<file path="src/rtl/fpu_result_collector.sv">
// In-order result FIFO between the FPU output port and register-file writeback,
// with sticky exception flags accumulated as results retire.
module fpu_result_collector #(
  parameter int unsigned WIDTH = 32,
  parameter int unsigned DEPTH = 4,
  parameter int unsigned TAG_W = 4
) (
  input  logic                     clk_i,
  input  logic                     rst_i,
  input  logic [WIDTH-1:0]         fpu_result_i,
  input  logic [4:0]               fpu_status_i,
  input  logic [TAG_W-1:0]         fpu_tag_i,
  input  logic                     fpu_valid_i,
  output logic                     fpu_ready_o,
  output logic [WIDTH-1:0]         wb_data_o,
  output logic [4:0]               wb_status_o,
  output logic [TAG_W-1:0]         wb_tag_o,
  output logic                     wb_valid_o,
  input  logic                     wb_ready_i,
  input  logic                     flush_i,
  input  logic                     fflags_clr_i,
  output logic [4:0]               fflags_o,
  output logic [$clog2(DEPTH):0]   count_o
);

  localparam int unsigned PW = $clog2(DEPTH);
  localparam int unsigned CW = PW + 1;
  localparam logic [CW-1:0] FULL_CNT = CW'(DEPTH);

  logic [WIDTH-1:0] data_mem   [DEPTH];
  logic [4:0]       status_mem [DEPTH];
  logic [TAG_W-1:0] tag_mem    [DEPTH];

  logic [PW-1:0] wp, rp;
  logic [CW-1:0] cnt;
  logic [4:0]    fflags_q;
  logic          enq, deq;

  assign fpu_ready_o = (cnt != FULL_CNT) & ~rst_i;
  assign wb_valid_o  = (cnt != '0);
  assign enq         = fpu_valid_i & fpu_ready_o;
  assign deq         = wb_valid_o & wb_ready_i;

  assign wb_data_o   = data_mem[rp];
  assign wb_status_o = status_mem[rp];
  assign wb_tag_o    = tag_mem[rp];
  assign fflags_o    = fflags_q;
  assign count_o     = cnt;

  // Storage is intentionally not reset; enq is already blocked while rst_i is high.
  always_ff @(posedge clk_i) begin
    if (enq && !flush_i) begin
      data_mem[wp]   <= fpu_result_i;
      status_mem[wp] <= fpu_status_i;
      tag_mem[wp]    <= fpu_tag_i;
    end
  end

  always_ff @(posedge clk_i) begin
    if (rst_i) begin
      wp       <= '0;
      rp       <= '0;
      cnt      <= '0;
      fflags_q <= '0;
    end else begin
      // A dequeue during flush still retires, so its status is kept.
      fflags_q <= (fflags_clr_i ? 5'b0 : fflags_q) | (deq ? wb_status_o : 5'b0);
      if (flush_i) begin
        wp  <= '0;
        rp  <= '0;
        cnt <= '0;
      end else begin
        if (enq) wp <= wp + 1'b1;
        if (deq) rp <= rp + 1'b1;
        case ({enq, deq})
          2'b10:   cnt <= cnt + 1'b1;
          2'b01:   cnt <= cnt - 1'b1;
          default: cnt <= cnt;
        endcase
      end
    end
  end

endmodule

</file>
<file path="config.mk">
export PLATFORM = ihp-sg13g2
export DESIGN_NAME = fpu_result_collector
export DESIGN_NICKNAME = d
export VERILOG_FILES = /design/src/rtl/fpu_result_collector.sv
export SDC_FILE = /design/constraint.sdc
export NUM_CORES = 1
export LEC_CHECK = 0
export ABC_AREA = 1
export BUFFER_PORTS_ARGS = -buffer_cell sg13g2_buf_1
export CORE_MARGIN = 20
export CORE_UTILIZATION = 55
export DETAILED_ROUTE_END_ITERATION = 12
export GPL_TIMING_DRIVEN = 0
export HOLD_SLACK_MARGIN = 0.1
export PLACE_DENSITY = 0.78
export SYNTH_ARGS = -nofsm -noshare
export SYNTH_HDL_FRONTEND = slang
export SYNTH_SLANG_ARGS = --single-unit
</file>
<file path="constraint.sdc">
create_clock -name clk_i -period 1.1 [get_ports clk_i]
set_input_delay 0.055 -clock clk_i [delete_from_list [all_inputs] [get_ports clk_i]]
set_output_delay 0.055 -clock clk_i [all_outputs]
set_load 0.05 [all_outputs]
</file>
==> flow_summary.toml, run 1 <==
[outcome]
status = "finished with violations"
failed_checks = "max-fanout violations, negative setup slack"

[global_routing]
grt_antenna_before_repair = 0
global_route.usage.total = 0.1497
grt_pass1_wl_um = 70810
grt_start_max_net_pins = 17
gr-total-overflow = 0
first_global_vias = 8826

[critical_path]
ff2ff_path_depth = 13
crit_fanout = 8
reg2reg_to = "data_mem[2][1]$_DFFE_PP_"
worst_ep_arrival_time_ns = 1.78
worstSetupEndpointType = "flip-flop"
critical_path.reg2reg.startpoint = "count_o[1]$_SDFFE_PP0P_"
timing_worst_setup_path_type = "flip-flop to flip-flop"
critical_path.startpoint_type = "flip-flop"
reg2reg_setup_slack_ns = -0.46
cp_data_required_time_ns = 1.31

[sta]
timing_hold_violations_final = 0
highest_attainable_clock_frequency_mhz = 639.7
clock-skew-final_ns = 0.01834
fin_tns_setup_ns = -70.69
setup_viol_count_final = 214
grt_setup_unrepaired = "yes"
worst_slew_pin_slew_ns = 0.2526
post-route-period-util = 1.421
final_critical_path_setup_slack_ns = -0.4632
holdWs_ns = 0.2545
worst_slew_margin_rel = 0.8993
layout_min_cycle_time_ns = 1.563
final-max-slew-violation-count = 0
drv_fanout = 1

[route]
route.detailed.wl_per_inst_um = 43.02
drt_iter0_markers = 1443
vias = 10100
wirelength_metal2_um = 27080
route.detailed.drc = 0
drt_pass1_iterations = 5
wl_um = 60610
via_per_inst = 7.171
detailroute.wirelength.metal4_um = 10500
ant_nets = 0
detailroute.wirelength.metal3_um = 22630
dr.max_layer_used = "Metal5"

[floorplanning]
horizontal_extent_of_the_die_um = 207.5
starting_density_of_the_core = 0.5686
num_rows = 43
tap_cells = 0
ioPinCount = 98
placeableCoreArea_sq_mm = 0.02715
design.die.area_sq_mm = 0.04307
die_h_um = 207.5

[synthesis]
synthesis.yosys.warnings = 1
ys_seq_elements = 178
synth.area.mux_share = 0
yosys.area_share.xor_xnor = 0.0009404
yosys.area_share.simple = 0.1424
synth_comb_area_leader = "compound AO/OA/AOI/OAI gates"
postSynthCellCount = 887
synth.lib_cells_used.distinct = 24
syn_area_sq_mm = 0.01544
synth_compound_gate_area_share = 0.1810
synth_area_per_cell_sq_um = 17.40
synth_sequential_area_ratio = 0.5649

[cells_and_area]
instances_no_fill = 1409
final_util = 0.9360
fraction_of_layout_instances_using_a_drive_strength_above_1 = 0.2860
layout.nets = 1444
insertedDiodeCount = 0
layout_commonest_cell = "sg13g2_nand2_1"
fin_area_sq_mm = 0.02541
synthToLayoutAreaGrowth_pct = 64.63
layout_common_cells = "183 x sg13g2_nand2_1, 178 x sg13g2_tiehi, 174 x sg13g2_dfrbpq_1, 167 x sg13g2_o21ai_1, 133 x sg13g2_buf_8"

[clock_network]
clk_pin_slew_ns = 0.03
clock_sinks = 178
root_buffer = "sg13g2_buf_8"
cts_tree = "done"
cts_htree_levels = 5
clkLatencyLatePin_ns = 0.39
cts_buffer_depth = 3
cts-buffers-inserted = 49

[pwr]
ir_drop_v = 0.01436
power.static_leakage_uw = 0.4680
cellPowerDensity_mw_per_mm2 = 757.7

[flow_run]
maxCapViolCount = 0

[placement]
dp.final_hpwl_um = 25780
gp_routability_congestion = 0.5291
post-place-cells = 1223
io_buffer_count = 96
post_dp_cell_area_sq_mm = 0.01793

[hold_path]
holdPathStages = 7
startpoint_of_the_most_critical_hold_path = "fpu_valid_i"
hold_end = "count_o[1]$_SDFFE_PP0P_"
hold_path_class = "primary input to flip-flop"
worst max-delay path, cell delays in order (launching register included):
cell	delay (ns)
sg13g2_dfrbpq_2	0.20
sg13g2_nor2_2	0.05
sg13g2_nand2_2	0.04
sg13g2_nand3_1	0.09
sg13g2_buf_4	0.11
sg13g2_buf_8	0.07
sg13g2_nor2_2	0.07
sg13g2_buf_1	0.09
sg13g2_nand3_1	0.13
sg13g2_buf_8	0.12
sg13g2_buf_16	0.09
sg13g2_buf_16	0.08
sg13g2_buf_16	0.08
sg13g2_o21ai_1	0.15
how the worst max path moves through the flow:
stage	from	to	slack [ns]	cells past startpoint
3_3_place_gp	flip-flop	wb_data_o[1]	-0.24	6
5_1_grt	flip-flop	wb_data_o[6]	-0.51	9
2_1_floorplan	count_o[1]$_SDFFE_PP0P_	tag_mem[2][3]$_DFFE_PP_	-0.02	9
6_report	count_o[1]$_SDFFE_PP0P_	data_mem[2][1]$_DFFE_PP_	-0.46	13
4_1_cts	flip-flop	wb_data_o[1]	-0.36	9
3_5_place_dp	count_o[0]$_SDFFE_PP0P_	data_mem[2][30]$_DFFE_PP_	-0.77	12
flip-flops by register name, indices dropped and copies added, names as in the netlist, named ones only:
register,flops
count_o,3
data_mem,128
fflags_o,5
rp,2
status_mem,20
tag_mem,16
wp,2
kinds of logic after synthesis:
family,count (synthesis)
compound gates,300
simple gates,291
flops,178
buf+inv,116
xor+xnor,1
other cells,1
Yosys cell counts:
cell | n | area share
sg13g2_inv_2 | 2 | 0.00094
sg13g2_a22oi_1 | 41 | 0.029
sg13g2_inv_4 | 1 | 0.00071
sg13g2_xnor2_1 | 1 | 0.00094
sg13g2_buf_8 | 22 | 0.034
sg13g2_a21oi_1 | 92 | 0.054
sg13g2_buf_4 | 1 | 0.00094
sg13g2_o21ai_1 | 167 | 0.098
sg13g2_tiehi | 1 | 0.00047
sg13g2_nor2_2 | 2 | 0.0014
sg13g2_nand3_1 | 6 | 0.0035
sg13g2_inv_1 | 49 | 0.017
sg13g2_dfrbpq_1 | 178 | 0.56
sg13g2_nor2_1 | 3 | 0.0014
sg13g2_nand2_1 | 260 | 0.12
sg13g2_nand2_2 | 11 | 0.0078
sg13g2_buf_1 | 22 | 0.010
sg13g2_nor3_1 | 2 | 0.0012
sg13g2_nand2b_1 | 1 | 0.00059
sg13g2_buf_16 | 15 | 0.044
sg13g2_nor2b_1 | 4 | 0.0024
sg13g2_nor2b_2 | 1 | 0.00082
sg13g2_buf_2 | 4 | 0.0024
sg13g2_nor3_2 | 1 | 0.0011
repair_timing:
action                                  in CTS  in global routing
gates resized for setup                    478                144
hold buffers                                46                  0
endpoints found under the setup margin     206                216
pin swaps                                   40                 49
hold endpoints to repair                   178                  0
setup buffers                               37                 51
final cells by class:
type	count	area (sq um)
tie cells	178	1292
flip-flops and latches	178	8727
fillers	477	1736
clock buffers	49	1504
multi-input cells	592	5490
inverters	52	301.2
repair buffers	284	5975
clock inverters	14	76.20
plain buffers	62	2048
routing by layer:
layer	vias up	track usage
Metal5	-	0
Metal4	73	0.02707
Metal3	1223	0.2093
Metal2	4837	0.3857
Metal1	3971	-
metrics by stage:
step	setup WS, ns	total power [uW]
after detailed placement	-0.7747	11300
after CTS	-0.3584	18460
after global placement	-0.2406	11220
after global routing	-0.5089	19610
final	-0.4632	19260
after floorplan	-0.02104	10840
report_power, final:
part	switching (uW)	internal, uW
sequential	296	9480
combinational	1550	1180
clock	2380	4360
total	4230	15000
No activity file was read; power rests on OpenSTA's default activity.
==> run 2, diff against run 1 <==
--- a/config.mk
+++ b/config.mk
@@ -7,6 +7,7 @@
 export LEC_CHECK = 0
 export ABC_AREA = 1
 export BUFFER_PORTS_ARGS = -buffer_cell sg13g2_buf_1
+export CORE_ASPECT_RATIO = 0.8
 export CORE_MARGIN = 20
 export CORE_UTILIZATION = 55
 export DETAILED_ROUTE_END_ITERATION = 12
==> run 2 against run 1 <==
The flow now stops in 5_1_grt. Synthesized cell count is the same. Synthesized area is the same.
==> flow_summary.toml, run 2 <==
[clock_network]
cts_htree_levels = 5
clock_sinks = 178
cts-buffers-inserted = 49
root_buffer = "sg13g2_buf_8"
cts_buffer_depth = 3

[synthesis]
synth.lib_cells_used.distinct = 24
postSynthCellCount = 887
synth.cells.most_frequent = "260 x sg13g2_nand2_1, 178 x sg13g2_dfrbpq_1, 167 x sg13g2_o21ai_1"
synth_sequential_area_ratio = 0.5649
syn_area_sq_mm = 0.01544
ys_seq_elements = 178
synth_area_per_cell_sq_um = 17.40
cell_taking_the_most_area_after_synthesis = "sg13g2_dfrbpq_1"
ys.flop_type = "sg13g2_dfrbpq_1"
synth_top_area_share = 0.5649
ys_top_cells_by_area = "sg13g2_dfrbpq_1 56%, sg13g2_nand2_1 12%, sg13g2_o21ai_1 9.8%"
synthesis.yosys.warnings = 1
most_repeated_cell_in_the_gate_level_netlist_after_synthesis = "sg13g2_nand2_1"

[outcome]
failed_stage = "5_1_grt"
flow.first_error = "[ERROR DPL-0033] detailed placement checks failed during check placement."
status = "aborted with a tool error"

[floorplanning]
ioPinCount = 98
horizontal_extent_of_the_die_um = 227.3
die_h_um = 189.8
starting_density_of_the_core = 0.5756
num_rows = 38

[placement]
gp_routability_congestion = 0.5046
pre_cts_slack_ns = -0.7730
dp.final_hpwl_um = 25530
io_buffer_count = 96

[sta]
timing.grt.repair.worst_endpoint = "wb_data_o[1]"
worstEpCategory = "primary output"

[global_routing]
grt_antenna_before_repair = 0
grt_start_max_net_pins = 17
==> run 2: cell families after synthesis <==
kind of cell              Yosys count  share of synthesized area
and+or+nand+nor                   291                     0.1424
AOI/OAI and AO/OA                 300                     0.1810
other                               1                  0.0004702
buffers and inverters             116                     0.1103
xor gates and xnor gates            1                  0.0009404
DFF                               178                     0.5649
==> run 2: what timing repair did <==
action	in CTS
pin swaps	50
gates resized for setup	540
setup endpoints to repair	201
endpoints found under the hold margin	178
hold buffers	46
setup buffers	56
==> run 2: per-stage QoR <==
stage / hold WS (ns) / area, sq um / cells
after floorplan: 0.1733 / 16770 / 1064
after global placement: 0.1890 / 17470 / 1160
after detailed placement: 0.1898 / 17930 / 1223
after CTS: 0.1992 / 24900 / 1382
==> run 3, diff against run 2 <==
--- a/config.mk
+++ b/config.mk
@@ -7,13 +7,11 @@
 export LEC_CHECK = 0
 export ABC_AREA = 1
 export BUFFER_PORTS_ARGS = -buffer_cell sg13g2_buf_1
-export CORE_ASPECT_RATIO = 0.8
 export CORE_MARGIN = 20
-export CORE_UTILIZATION = 55
+export CORE_UTILIZATION = 40
 export DETAILED_ROUTE_END_ITERATION = 12
 export GPL_TIMING_DRIVEN = 0
-export HOLD_SLACK_MARGIN = 0.1
-export PLACE_DENSITY = 0.78
+export PLACE_DENSITY_LB_ADDON = 0.15
 export SYNTH_ARGS = -nofsm -noshare
 export SYNTH_HDL_FRONTEND = slang
 export SYNTH_SLANG_ARGS = --single-unit
==> run 3 against run 2 <==
The flow now finishes, with violations (max-fanout violations, negative setup slack).
==> flow_summary.toml, run 3 (synthesis gave the netlist of run 1 again) <==
[outcome]
status = "finished with violations"
failed_checks = "max-fanout violations, negative setup slack"

[placement]
dp.final_hpwl_um = 26720
pre_cts_slack_ns = -0.8156
post_dp_cell_area_sq_mm = 0.01793
gp_routability_congestion = 0.5006
io_buffer_count = 96

[critical_path]
worstSetupEndpointType = "output pin"
timing_worst_setup_path_type = "flip-flop to output pin"
reg2reg_to = "data_mem[2][12]$_DFFE_PP_"
timing.critical_path.slowest_cell_delay_ns = 0.21
critical_path.cell_chain = "buf_8 -> buf_16 -> buf_16 -> buf_16 -> buf_1 -> buf_16 -> a21oi_1 -> a22oi_1 -> buf_8"
critical_path.reg2reg.startpoint = "count_o[1]$_SDFFE_PP0P_"
path_common_cell = "sg13g2_buf_16"
worst_ep_arrival_time_ns = 1.48
reg2reg_setup_slack_ns = -0.27
cp_data_required_time_ns = 1.04
crit_fanout = 7
ff2ff_path_depth = 12
critical_path.startpoint_type = "flip-flop"
cell_with_the_largest_stage_delay_on_the_worst_path = "sg13g2_dfrbpq_2"

[flow_run]
maxCapViolCount = 0

[global_routing]
first_global_vias = 8048
gr-total-overflow = 0
grt_pass1_wl_um = 58330
grt_start_max_net_pins = 17
grt_antenna_before_repair = 0
global_route.usage.total = 0.09306

[clock_network]
cts_htree_levels = 5
cts-buffers-inserted = 49
cts_buffer_depth = 3
clk_pin_slew_ns = 0.03
clkLatencyLatePin_ns = 0.38
clock_sinks = 178
cts_tree = "done"
root_buffer = "sg13g2_buf_8"

[route]
drt_pass1_iterations = 5
route.detailed.wl_per_inst_um = 29.33
drt_iter0_markers = 362
route.detailed.drc = 0
wl_um = 40850
ant_nets = 0
vias = 7679
via_per_inst = 5.513

[cells_and_area]
largest_register_ffs = 128
layout_top_registers = "data_mem: 128 flops, status_mem: 20 flops, tag_mem: 16 flops"
regMostFlops = "data_mem"
layout.nets = 1428
layout_commonest_cell = "sg13g2_tiehi"
filler_cell_count = 1677
insertedDiodeCount = 0
layout_common_cells = "178 x sg13g2_tiehi, 173 x sg13g2_dfrbpq_1, 167 x sg13g2_o21ai_1, 164 x sg13g2_nand2_1, 127 x sg13g2_buf_8"
fin_area_sq_mm = 0.02560
final_util = 0.6780
fraction_of_layout_instances_using_a_drive_strength_above_1 = 0.3058
synthToLayoutAreaGrowth_pct = 65.82

[pwr]
power.static_leakage_uw = 1.051
cellPowerDensity_mw_per_mm2 = 733.7
ir_drop_v = 0.01320

[sta]
highest_attainable_clock_frequency_mhz = 652.1
post-route-period-util = 1.394
final-max-slew-violation-count = 0
worst_slew_margin_rel = 0.9057
clock-skew-final_ns = 0.005642
setup_viol_count_final = 206
holdWs_ns = 0.2495
worst_slew_pin_slew_ns = 0.2364
timing_hold_violations_final = 0
drv_fanout = 1
layout_min_cycle_time_ns = 1.533
grt_setup_unrepaired = "yes"
final_critical_path_setup_slack_ns = -0.4334

[floorplanning]
ioPinCount = 98
horizontal_extent_of_the_die_um = 236.5
num_rows = 51
placeableCoreArea_sq_mm = 0.03775
design.die.area_sq_mm = 0.05591
starting_density_of_the_core = 0.4089
die_h_um = 236.5
tap_cells = 0

[hold_path]
holdPathStages = 7
hold_end = "wp[1]$_SDFFE_PP0P_"
startpoint_of_the_most_critical_hold_path = "fpu_valid_i"
hold_path_class = "primary input to flip-flop"
-- run 3: worst max path at each step --
stage	to	slack, ns	cells past startpoint
finish	wb_tag_o[1]	-0.43	9
global route	wb_tag_o[1]	-0.52	9
CTS	wb_data_o[1]	-0.39	9
detailed placement	data_mem[2][28]$_DFFE_PP_	-0.82	12
global placement	wb_data_o[1]	-0.30	6
floorplan	tag_mem[2][3]$_DFFE_PP_	-0.02	9
-- run 3: where the power goes --
part	internal [uW]	total, uW	switching, uW
Sequential	9480	9710	228
Clock	4360	6570	2220
Combinational	1210	2490	1280
-- run 3: stage by stage --
stage          power, uW  setup TNS [ns]  cells
6_report           18780          -41.61   1393
5_1_grt            19300          -59.53   1393
4_1_cts            18580          -36.27   1378
3_5_place_dp       11310         -124.86   1223
3_3_place_gp       11260          -10.68   1160
2_1_floorplan      10840          -2.302   1064
-- run 3: cell type report --
cell class | count | area [sq um] | area share
buffer | 57 | 1885 | 0.07365
clock buffer | 49 | 1504 | 0.05876
clock inverter | 14 | 76.20 | 0.002977
inverter | 52 | 301.2 | 0.01177
multi-input combinational | 592 | 5576 | 0.2178
sequential | 178 | 8729 | 0.3410
tie | 178 | 1292 | 0.05047
timing repair buffer | 273 | 6234 | 0.2435
-- run 3: metal layers --
metal / GRT usage / routed length, um
Metal2: 0.2316 / 22190
Metal3: 0.1475 / 17210
Metal4: 0.002201 / 1446
Metal5: 0 / 4
-- run 3: worst max-delay path: cells and delay by family (launching register included) --
kind            cells  cell delay (ns)
compound gates      2             0.23
flops               1             0.21
buf+inv             7             0.67
-- run 3: repair_timing --
item	CTS	global route
hold endpoints to repair	176	0
hold buffers	46	0
pin swaps	39	44
setup endpoints to repair	206	216
setup buffers	51	23
resized for setup	505	147
==> run 4, diff against run 3 <==
--- a/config.mk
+++ b/config.mk
@@ -5,7 +5,6 @@
 export SDC_FILE = /design/constraint.sdc
 export NUM_CORES = 1
 export LEC_CHECK = 0
-export ABC_AREA = 1
 export BUFFER_PORTS_ARGS = -buffer_cell sg13g2_buf_1
 export CORE_MARGIN = 20
 export CORE_UTILIZATION = 40
==> run 4 against run 3 <==
The run still ends with max-fanout violations, negative setup slack unresolved. Cell count fell by 32%. Synthesized cell count shrank 46%. Synthesized area fell by 5.8%. Hold slack worse by 0.20 ns. Utilization fell by 4.8 points. Critical path depth is 1 higher. Largest cell class unchanged. Largest power group unchanged.
==> flow_summary.toml, run 4 <==
[global_routing]
global_route.usage.total = 0.07023
grt_pass1_wl_um = 42800
grt_start_max_net_pins = 17
gr-total-overflow = 0
first_global_vias = 5728
grt_antenna_before_repair = 0

[synthesis]
synth_compound_gate_area_share = 0.008485
synth.cells.most_frequent = "178 x sg13g2_dfrbpq_1, 162 x sg13g2_mux2_1, 41 x sg13g2_mux4_1"
yosys.area_share.xor_xnor = 0.003994
synth_comb_area_leader = "multiplexers"
most_repeated_cell_in_the_gate_level_netlist_after_synthesis = "sg13g2_dfrbpq_1"
synth.area.mux_share = 0.3124
synthesis.yosys.warnings = 1
postSynthCellCount = 477
synth_sequential_area_ratio = 0.5999
synth_top_area_share = 0.5999
synth.lib_cells_used.distinct = 29
ys_seq_elements = 178
ys.flop_type = "sg13g2_dfrbpq_1"
synth_area_per_cell_sq_um = 30.48
syn_area_sq_mm = 0.01454
cell_taking_the_most_area_after_synthesis = "sg13g2_dfrbpq_1"
ys_top_cells_by_area = "sg13g2_dfrbpq_1 60%, sg13g2_mux2_1 20%, sg13g2_mux4_1 11%"
yosys.area_share.simple = 0.02371

[pwr]
power.static_leakage_uw = 1.072
power.total_uw = 18380
ir_drop_v = 0.01077
switching_share = 0.1809
power.net_switching_uw = 3325
internal_power_uw = 15060
clockPowerShare = 0.350
cellPowerDensity_mw_per_mm2 = 828.9
power.combinational.fraction = 0.121
seq_power_share = 0.529

[sta]
post-route-period-util = 1.226
setup_viol_count_final = 205
layout_min_cycle_time_ns = 1.349
final_critical_path_setup_slack_ns = -0.2486
timing_hold_violations_final = 0
highest_attainable_clock_frequency_mhz = 741.5
drv_fanout = 1
final-max-slew-violation-count = 0
grt_setup_unrepaired = "yes"
clock-skew-final_ns = 0.007070
worst_slew_pin_slew_ns = 0.2242
worst_slew_margin_rel = 0.9106

[critical_path]
worst_ep_arrival_time_ns = 1.60
critical_path.cell_chain = "nor2_2 -> a21o_1 -> buf_8 -> buf_8 -> nor4_2 -> buf_8 -> buf_16 -> buf_16 -> buf_16 -> mux2_1"
timing_worst_setup_path_type = "flip-flop to flip-flop"
timing.critical_path.slowest_cell_delay_ns = 0.19
worstSetupEndpointType = "flip-flop"
cp_data_required_time_ns = 1.35
cell_with_the_largest_stage_delay_on_the_worst_path = "sg13g2_dfrbpq_2"
critical_path.startpoint_type = "flip-flop"
crit_fanout = 8

[placement]
io_buffer_count = 97
dp.final_hpwl_um = 20120
gp_routability_congestion = 0.5209

[floorplanning]
horizontal_extent_of_the_die_um = 230.6
num_rows = 49
starting_density_of_the_core = 0.4129
placeableCoreArea_sq_mm = 0.03521
design.die.area_sq_mm = 0.05319
die_h_um = 230.6
tap_cells = 0
ioPinCount = 98

[cells_and_area]
layout_commonest_cell = "sg13g2_tiehi"
layout_common_cells = "178 x sg13g2_tiehi, 173 x sg13g2_dfrbpq_1, 162 x sg13g2_mux2_1, 77 x sg13g2_buf_8, 76 x sg13g2_buf_1"
final_util = 0.6300
layout_top_registers = "data_mem: 128 flops, status_mem: 20 flops, tag_mem: 16 flops"
fraction_of_layout_instances_using_a_drive_strength_above_1 = 0.2166
synthToLayoutAreaGrowth_pct = 52.57
largest_register_ffs = 128
layout.nets = 977
filler_cell_count = 1552
regMostFlops = "data_mem"
insertedDiodeCount = 0

[route]
route.detailed.drc = 0
wl_um = 27820
ant_nets = 0
vias = 4982
via_per_inst = 5.289
drt_pass1_iterations = 4
drt_iter0_markers = 177
route.detailed.wl_per_inst_um = 29.53

[clock_network]
cts-buffers-inserted = 49
cts_htree_levels = 5
root_buffer = "sg13g2_buf_8"
clock_sinks = 178
cts_buffer_depth = 3
clk_pin_slew_ns = 0.03
clkLatencyLatePin_ns = 0.37
cts_tree = "done"

[outcome]
failed_checks = "max-fanout violations, negative setup slack"
status = "finished with violations"

[hold_path]
hold_path_class = "primary input to flip-flop"

[flow_run]
maxCapViolCount = 0
==> run 4: cell types whose count changed after synthesis, moves of 11 or more <==
| cell | before | now |
|---|---|---|
| sg13g2_o21ai_1 | 167 | 8 |
| sg13g2_buf_16 | 15 | 4 |
| sg13g2_nand2_2 | 11 | 0 |
| sg13g2_inv_1 | 49 | 7 |
| sg13g2_buf_1 | 22 | 3 |
| sg13g2_a21oi_1 | 92 | 3 |
| sg13g2_a22oi_1 | 41 | 1 |
| sg13g2_mux2_1 | 0 | 162 |
| sg13g2_nand2_1 | 260 | 8 |
| sg13g2_mux4_1 | 0 | 41 |
==> run 4: cell type report <==
| cell class | instances | area, sq um | area share |
|---|---|---|---|
| plain buffers | 25 | 843.7 | 0.03804 |
| multi-input cells | 256 | 5071 | 0.2286 |
| repair buffers | 235 | 4625 | 0.2085 |
| tie cells | 178 | 1292 | 0.05825 |
| inverters | 7 | 38.10 | 0.001718 |
| clock buffers | 49 | 1504 | 0.06782 |
| flip-flops and latches | 178 | 8729 | 0.3936 |
| clock inverters | 14 | 76.20 | 0.003436 |
==> run 4: worst paths after layout <==
check / startpoint / slack [ns] / depth (start not counted) / endpoint
min reg2reg: fflags_o[3]$_SDFF_PP0_ / 0.28 / 2 / fflags_o[3]$_SDFF_PP0_
max reg2reg: count_o[1]$_SDFFE_PP0P_ / -0.25 / 10 / data_mem[0][11]$_DFFE_PP_
min: rst_i / 0.05 / 4 / fflags_o[3]$_SDFF_PP0_
max: count_o[1]$_SDFFE_PP0P_ / -0.25 / 10 / data_mem[0][11]$_DFFE_PP_
==> run 4: timing repair <==
item | in CTS | in global routing
hold buffers | 44 | 0
setup buffers | 50 | 22
hold endpoints to repair | 175 | 0
setup endpoints to repair | 203 | 211
gates resized for setup | 252 | 47
pin swaps | 3 | 6
==> run 4: metal layers <==
metal | GRT usage | share of wire | wire length, um | vias up
Metal3 | 0.1076 | 0.42 | 11710 | 21
Metal2 | 0.1813 | 0.57 | 15970 | 2263
Metal1 | - | - | - | 2698
Metal4 | 0 | 0.0049 | 135 | 0
Metal5 | 0 | 0 | 0 | -
==> run 4: worst max-delay path: cells and delay by family (launching register included) <==
kind | cells | cell delay [ns]
compound gates | 1 | 0.13
buf+inv | 6 | 0.53
simple gates | 2 | 0.22
mux | 1 | 0.15
flops | 1 | 0.19
==> run 4: cells by family (layout without fill, tap and decap cells) <==
group,after synthesis,in the layout
other,1,178
multiplexers,205,205
buffers and inverters,42,330
AO/OA/AOI/OAI,13,13
AND/OR/NAND/NOR,34,34
flip-flops,178,178
XOR/XNOR,4,4
==> run 4: power groups by stage <==
stage / clock network (uW) / logic [uW] / registers [uW]
2_1_floorplan: 0 / 1280 / 9720
3_3_place_gp: 0 / 1640 / 9760
3_5_place_dp: 0 / 1660 / 9800
4_1_cts: 6540 / 2150 / 9720
5_1_grt: 6820 / 2360 / 9760
6_report: 6440 / 2220 / 9720
==> run 4: through the flow <==
step	std cells	worst slack (ns)	TNS, ns	area [sq um]	hold slack (ns)
2_1_floorplan	654	-0.04379	-6.147	15850	0.1841
3_3_place_gp	751	-0.3585	-25.53	16550	0.2726
3_5_place_dp	776	-0.9748	-80.86	16740	0.2764
4_1_cts	926	-0.3151	-31.35	21690	0.03653
5_1_grt	942	-0.3123	-47.32	22180	0.08489
6_report	942	-0.2486	-34.14	22180	0.05398
